[config.mk]
export PLATFORM = ihp-sg13g2
export DESIGN_NAME = serial_tx
export DESIGN_NICKNAME = d
export VERILOG_FILES = /design/src/rtl/serial_pkg.sv /design/src/rtl/bit_timer.sv /design/src/rtl/serial_tx.sv
export SDC_FILE = /design/constraint.sdc
export NUM_CORES = 1
export LEC_CHECK = 0
export CAP_MARGIN = 0
export CELL_PAD_IN_SITES_DETAIL_PLACEMENT = 0
export CELL_PAD_IN_SITES_GLOBAL_PLACEMENT = 2
export CORE_MARGIN = 18
export CORE_UTILIZATION = 30
export DETAILED_ROUTE_END_ITERATION = 8
export DONT_BUFFER_PORTS = 1
export GPL_TIMING_DRIVEN = 1
export PLACE_DENSITY_LB_ADDON = 0.1
export SLEW_MARGIN = 20
export SYNTH_ARGS = -nofsm -noshare
export SYNTH_HDL_FRONTEND = slang
export SYNTH_SLANG_ARGS = --single-unit
[constraint.sdc]
create_clock -name clk -period 1.45 [get_ports clk]
set_input_delay 0 -clock clk [delete_from_list [all_inputs] [get_ports clk]]
set_output_delay 0 -clock clk [all_outputs]
set_load 0.01 [all_outputs]
[src/rtl/serial_pkg.sv]
// serial_pkg
//   Shared definitions for the serial transmitter slice.
//   state_e    : frame sequencer states (IDLE, START, DATA, STOP)
//   IDLE_LEVEL : serial line level outside a frame and during the stop bit
package serial_pkg;

  typedef enum logic [1:0] {
    IDLE  = 2'd0,
    START = 2'd1,
    DATA  = 2'd2,
    STOP  = 2'd3
  } state_e;

  localparam logic IDLE_LEVEL = 1'b1;

endpackage

[src/rtl/bit_timer.sv]
// bit_timer
//   Divides the clock into serial bit periods of CLKS_PER_BIT cycles.
//   clk      : rising-edge clock
//   reset    : asynchronous active-low reset, clears the counter
//   clear    : holds the counter at 0 (used while the line is idle)
//   bit_done : high on the last cycle of each bit period
module bit_timer #(
  parameter int unsigned CLKS_PER_BIT = 4
) (
  input  logic clk,
  input  logic reset,
  input  logic clear,
  output logic bit_done
);

  localparam int unsigned CNT_W = (CLKS_PER_BIT > 1) ? $clog2(CLKS_PER_BIT) : 1;
  localparam logic [CNT_W-1:0] LAST = CNT_W'(CLKS_PER_BIT - 1);

  logic [CNT_W-1:0] cnt_q;
  logic [CNT_W-1:0] cnt_d;

  always_comb begin
    bit_done = (cnt_q == LAST);
    cnt_d    = cnt_q + CNT_W'(1);
    // Wrap at the bit boundary so only 0..CLKS_PER_BIT-1 is ever reached.
    if (clear || bit_done) begin
      cnt_d = '0;
    end
  end

  always_ff @(posedge clk or negedge reset) begin
    if (!reset) begin
      cnt_q <= '0;
    end else begin
      cnt_q <= cnt_d;
    end
  end

endmodule

[src/rtl/serial_tx.sv]
// serial_tx
//   Parallel-to-serial frame transmitter: start bit (0), DATA_W payload bits
//   LSB first, stop bit (1), each bit held CLKS_PER_BIT clock cycles.
//   clk      : rising-edge clock
//   reset    : asynchronous active-low reset, aborts any frame in progress
//   tx_data  : payload, sampled only on the accepting edge
//   tx_valid : producer request; accepted when tx_ready is high
//   tx_ready : high exactly while idle
//   tx_out   : registered serial line, idle high
//   busy     : frame in progress
module serial_tx
  import serial_pkg::*;
#(
  parameter int unsigned DATA_W       = 8,
  parameter int unsigned CLKS_PER_BIT = 4
) (
  input  logic              clk,
  input  logic              reset,
  input  logic [DATA_W-1:0] tx_data,
  input  logic              tx_valid,
  output logic              tx_ready,
  output logic              tx_out,
  output logic              busy
);

  localparam int unsigned IDX_W = (DATA_W > 1) ? $clog2(DATA_W) : 1;
  localparam logic [IDX_W-1:0] LAST_IDX = IDX_W'(DATA_W - 1);

  state_e            state_q, state_d;
  logic [DATA_W-1:0] shift_q, shift_d;
  logic [IDX_W-1:0]  idx_q, idx_d;
  logic              tx_out_q, tx_out_d;
  logic              bit_done;

  bit_timer #(
    .CLKS_PER_BIT(CLKS_PER_BIT)
  ) u_bit_timer (
    .clk     (clk),
    .reset   (reset),
    .clear   (state_q == IDLE),
    .bit_done(bit_done)
  );

  always_comb begin
    state_d = state_q;
    shift_d = shift_q;
    idx_d   = idx_q;

    case (state_q)
      IDLE: begin
        if (tx_valid) begin
          shift_d = tx_data;
          state_d = START;
        end
      end
      START: begin
        if (bit_done) begin
          idx_d   = '0;
          state_d = DATA;
        end
      end
      DATA: begin
        if (bit_done) begin
          if (idx_q == LAST_IDX) begin
            state_d = STOP;
          end else begin
            idx_d   = idx_q + IDX_W'(1);
            shift_d = shift_q >> 1;
          end
        end
      end
      STOP: begin
        if (bit_done) begin
          state_d = IDLE;
        end
      end
      default: state_d = IDLE;
    endcase

    // Line level is decoded from the next state so the flop presents each
    // bit starting on the same edge the state changes.
    case (state_d)
      START:   tx_out_d = 1'b0;
      DATA:    tx_out_d = shift_d[0];
      default: tx_out_d = IDLE_LEVEL;
    endcase
  end

  always_ff @(posedge clk or negedge reset) begin
    if (!reset) begin
      state_q  <= IDLE;
      shift_q  <= '0;
      idx_q    <= '0;
      tx_out_q <= IDLE_LEVEL;
    end else begin
      state_q  <= state_d;
      shift_q  <= shift_d;
      idx_q    <= idx_d;
      tx_out_q <= tx_out_d;
    end
  end

  assign tx_out   = tx_out_q;
  assign tx_ready = (state_q == IDLE);
  assign busy     = (state_q != IDLE);

endmodule
==> flow_summary.ini, run 1 <==
[routing]
routed_wl_mm = 2.549
firstDrtPassIters = 2
antenna_left = 0
drc = 0
post_drt_wl_per_cell_um = 26.01
num_vias = 623
vias_per_cell = 6.357
drt-initial-drc-count = 42

[clock_tree]
htree_num_levels = 2
clk_path_buf_depth = 2
root_buffer = buf_2
numCtsBuffers = 5
cts_tree = done
clk_pin_slew_ns = 0.05
cts_resized = 0
clock_sinks = 16
insertion_delay_ns = 0.19

[pwr]
p_leak_nw = 178.6
cellPowerDensity_mw_per_mm2 = 930.0
max-vdd-ir-drop_v = 0.006744
p_total_mw = 1.495

[timing]
setup_tns_ns = 0
maxSlewHeadroom_pct = 88.66
maxSlewViolCount = 0
drv_fanout = 0
fin_worst_skew_ns = 0.006369
period_share_pct = 91.77
worst_pin_slew_ns = 0.2842
rsz0062_at_grt = false
timing.fmax_mhz = 751.5
setup_viol_count_final = 0
finalHoldViolations = 0
period_minus_slack_ns = 1.331

[grt]
antenna_found_initial = 0
grt_max_degree = 17
grt_usage_pct = 3.497
grt_pass1_wl_mm = 3.888
first_global_vias = 655
top_usage_layer = Metal2
overflow = 0
use_metal4_pct = 0
gr-usage-metal3_pct = 5.839
use_metal2_pct = 8.472

[logic_synthesis]
ys_ff_latch = 16
synth_nets = 92
ys_seq_area_share_pct = 55.39
post_synth_inst_count = 81
syn_area_mm2 = 0.001415
ys_warn_count = 1
yosys.cell_types.count = 21
syn_avg_cell_area_um2 = 17.47

[critical_path]
worstPathArrival_ns = 1.40
cp_max_fo = 8
crit_required_ns = 1.52
path_cells = nor2_2, nand2_2, buf_1, nand3_1, o21ai_1, dlygate4sd3_1
cp-end-kind = flip-flop
path_class = flip-flop to flip-flop
slowest_stage = dlygate4sd3_1
r2r_slack_ns = 0.12
worstSetupStartpointType = flip-flop
critical_path.max_stage_delay_ns = 0.38

[die]
die_h_um = 104.7
dieArea_mm2 = 0.01096
start_util_pct = 32.31
io_pins = 14
nWellTaps = 0
core.rowCount = 17
core_mm2 = 0.004380
dieWidth_um = 104.7

[cells_and_area]
fin_nets = 111
antenna_cells = 0
stdcell_area_mm2 = 0.001608
drive_gt1_share_pct = 9.184
final_util_pct = 36.70
syn_to_final_growth_pct = 13.59
layout_common_cells = 16 x dfrbpq_1, 12 x nand2_1, 11 x nand3_1, 11 x dlygate4sd3_1, 7 x a22oi_1
final_common_cell = dfrbpq_1
fin_cells = 98

[placed_design]
gp_congestion = 0.4628
port_buffers = 0
dpl_cell_area_mm2 = 0.001368
place_inst = 80
dpl.hpwl_mm = 1.722

[run_status]
run_status = finished, final reports clean

[min_path]
hold_class = primary input to flip-flop

[flow_run]
maxCapViolations = 0
-- cell families after synthesis --
logic type	Yosys count	synth area share [%]
AO/OA/AOI/OAI	15	11.27
XOR/XNOR	2	2.052
buffers and inverters	8	6.283
flip-flops	16	55.39
AND/OR/NAND/NOR	40	25.00
-- timing repair --
action / 4_1_cts / 5_1_grt
hold endpoints to repair: 26 / 0
hold buffers: 11 / 0
setup buffers: 0 / 0
-- layout make-up --
class	instances	area, um^2
fill	293	2772
sequential	16	783.8
multi-input combinational	57	542.5
timing repair buffer	15	208.7
clock buffer	5	45.36
inverter	5	27.22
-- critical path: cells and delay by family (launching register included) --
kind	cells	cell delay, ns
AO/OA/AOI/OAI	1	0.05
AND/OR/NAND/NOR	3	0.32
buffers and inverters	2	0.56
flip-flops	1	0.28
-- cell usage after synthesis --
master | count | area, um^2
nor4_1 | 1 | 10.89
nand2_2 | 2 | 21.77
nor3_1 | 3 | 27.22
a221oi_1 | 2 | 29.03
and3_1 | 1 | 12.70
nor2_1 | 5 | 36.29
buf_4 | 1 | 14.52
a21oi_1 | 3 | 27.22
o21ai_1 | 3 | 27.22
buf_8 | 2 | 47.17
or3_1 | 1 | 12.70
nand2b_1 | 1 | 9.072
dfrbpq_1 | 16 | 783.8
nand3_1 | 11 | 99.79
a22oi_1 | 7 | 75.94
nand2_1 | 12 | 87.09
nor3_2 | 1 | 16.33
inv_1 | 5 | 27.22
nor2_2 | 1 | 10.89
xnor2_1 | 2 | 29.03
and2_1 | 1 | 9.072
-- flip-flops by register name (all words and copies together) (netlist names) --
register	cells
idx_q	3
shift_q	8
state_q	2
tx_out	1
u_bit_timer.cnt_q	2
-- per-stage QoR --
step / worst slack (ns) / hold WS (ns)
finish: 0.1194 / 0.1371
floorplan: 0.6383 / 0.09701
detailed placement: 0.4976 / 0.1047
CTS: 0.1053 / 0.1258
global route: 0.04274 / 0.1322
global placement: 0.4923 / 0.1044
-- path summary, 6_finish.rpt --
path	from	to	depth (start not counted)
hold reg to reg	shift_q[2]	shift_q[2]	2
max in group asynchronous	reset	shift_q[6]	3
setup / recovery	state_q[1]	shift_q[7]	6
hold / removal	tx_valid	shift_q[0]	3
min in group asynchronous	reset	u_bit_timer.cnt_q[1]	1
setup reg to reg	state_q[1]	shift_q[7]	6
-- routing by layer --
metal	routed length (um)	up-vias
Metal3	1152	2
Metal5	0	-
Metal2	1378	289
Metal1	-	332
Metal4	18	0
-- power by group --
group,total (mW),internal [mW],switching [mW]
combinational,0.341,0.156,0.185
clock,0.167,0.0682,0.0990
sequential,0.986,0.878,0.109
total,1.50,1.10,0.393
Power figures use the tool's default switching activity.
==> run 2: changes to the inputs <==
- clock period: 1.45 -> 1.29 ns (I/O delays scaled with it)
==> run 2 against run 1 <==
Effect of this change: sequential share of layout area rose by 0.50 points; via count down 0.64%; clock power up 13%; wire length is essentially flat; total power up 11%; final cell count fell by 1.0%; sequential cell count did not move; critical path type unchanged; maximum frequency up 38%; worst setup slack better by 0.20 ns; global-route usage is the same; clock skew hardly changed; register-to-register slack gained 0.20 ns.
==> flow_summary.ini, run 2 (synthesis gave the netlist of run 1 again) <==
[run_status]
run_status = finished, final reports clean

[critical_path]
r2r_end = shift_q[6]
worstPathArrival_ns = 1.04
path_cells = nand2b_1, nor3_2, a22oi_1, nand2_1
r2r_cells = 4
path_class = flip-flop to flip-flop
path_delay_family = simple AND/OR/NAND/NOR gates
cp_max_fo = 8
crit_required_ns = 1.36
critical_path.max_stage_delay_ns = 0.28
r2r-start = state_q[1]
slowest_stage = dfrbpq_1
worstSetupStartpointType = flip-flop
r2r_slack_ns = 0.32
cp-end-kind = flip-flop
path_buf_inv = 0

[timing]
fin_worst_skew_ns = 0.006336
rsz0062_at_grt = false
drv_fanout = 0
setup_tns_ns = 0
worst_pin_slew_ns = 0.2856
maxSlewViolCount = 0
period_share_pct = 74.98
worst_slack_ns = 0.3227
finalHoldViolations = 0
setup_viol_count_final = 0
maxSlewHeadroom_pct = 88.61
timing.fmax_mhz = 1034
period_minus_slack_ns = 0.9673

[placed_design]
dpl.hpwl_mm = 1.722
gp_congestion = 0.4628
port_buffers = 0
dp_slack_ns = 0.3376

[pwr]
p_total_mw = 1.659
max-vdd-ir-drop_v = 0.007583
comb_power_share_pct = 21.9
internal_power_mw = 1.220
swShare_pct = 26.49
pwr-share-clk_pct = 11.3
pwr-share-seq_pct = 66.8
cellPowerDensity_mw_per_mm2 = 1043
switchingPower_mw = 0.4395
p_leak_nw = 179.8

[die]
start_util_pct = 32.31
nWellTaps = 0
core_mm2 = 0.004380
die_h_um = 104.7
dieWidth_um = 104.7
io_pins = 14
core.rowCount = 17
dieArea_mm2 = 0.01096

[cells_and_area]
syn_to_final_growth_pct = 12.44
largest_register_ffs = 8
antenna_cells = 0
top_register = shift_q
layout_common_cells = 16 x dfrbpq_1, 12 x nand2_1, 11 x nand3_1
final_common_cell = dfrbpq_1
fin_nets = 110
largestRegisters = shift_q (8), idx_q (3)
drive_gt1_share_pct = 9.278

[min_path]
whs_path_depth = 3
hp-start = tx_valid
min_to = shift_q[2]
hold_class = primary input to flip-flop

[routing]
antenna_left = 0
vias_per_cell = 6.381
num_vias = 619
routed_wl_mm = 2.547
post_drt_wl_per_cell_um = 26.26
drc = 0
drt-initial-drc-count = 57
firstDrtPassIters = 2

[grt]
antenna_found_initial = 0
first_global_vias = 649
grt_max_degree = 17
grt_pass1_wl_mm = 3.880
overflow = 0
grt_usage_pct = 3.497

[flow_run]
maxCapViolations = 0

[clock_tree]
htree_num_levels = 2
cts_setup_buffers = 0
clk_path_buf_depth = 2
cts_tree = done
insertion_delay_ns = 0.19
clk_pin_slew_ns = 0.05
root_buffer = buf_2
cts_resized = 0
numCtsBuffers = 5
clock_sinks = 16
## run 2: metal layers
metal | GRT usage, % | wire [um]
Metal2 | 8.472 | 1400
Metal3 | 5.839 | 1129
Metal4 | 0 | 18
Metal5 | 0 | 0
## run 2: how the worst max path moves through the flow
stage	from	end	depth (start not counted)
floorplan	idx_q[0]	shift_q[7]	5
global placement	idx_q[0]	shift_q[7]	4
detailed placement	state_q[1]	idx_q[0]	3
CTS	state_q[1]	shift_q[7]	5
global route	state_q[1]	shift_q[5]	4
finish	state_q[1]	shift_q[6]	4
## run 2: layout make-up
| class | instances | area [um^2] |
|---|---|---|
| Clock buffer | 5 | 45.36 |
| Fill cell | 292 | 2789 |
| Inverter | 5 | 27.22 |
| Multi-Input combinational cell | 57 | 542.5 |
| Sequential cell | 16 | 783.8 |
| Timing Repair Buffer | 14 | 192.3 |
## run 2: worst min-delay path, cell delays in order
cell	delay, ns
and2_1	0.13
a22oi_1	0.11
nand2_1	0.05
## run 2: what timing repair did
action,in CTS,in global routing
hold buffers,10,0
endpoints found under the setup margin,0,0
endpoints found under the hold margin,26,0
## run 2: power groups by stage
stage | Sequential, mW | Clock [mW] | Combinational, mW
6_report | 1.11 | 0.188 | 0.363
2_1_floorplan | 1.07 | 0 | 0.332
5_1_grt | 1.13 | 0.222 | 0.412
3_5_place_dp | 1.12 | 0 | 0.335
3_3_place_gp | 1.12 | 0 | 0.343
4_1_cts | 1.11 | 0.193 | 0.366
## run 2: stage by stage
step	cell area (um^2)	hold slack (ns)	instances	utilization (%)
final	1591	0.1348	97	36.33
after global routing	1591	0.1322	97	36.33
after CTS	1577	0.1258	95	36.00
after detailed placement	1368	0.1047	80	31.23
after global placement	1368	0.1044	80	31.23
after floorplan	1415	0.09701	81	-
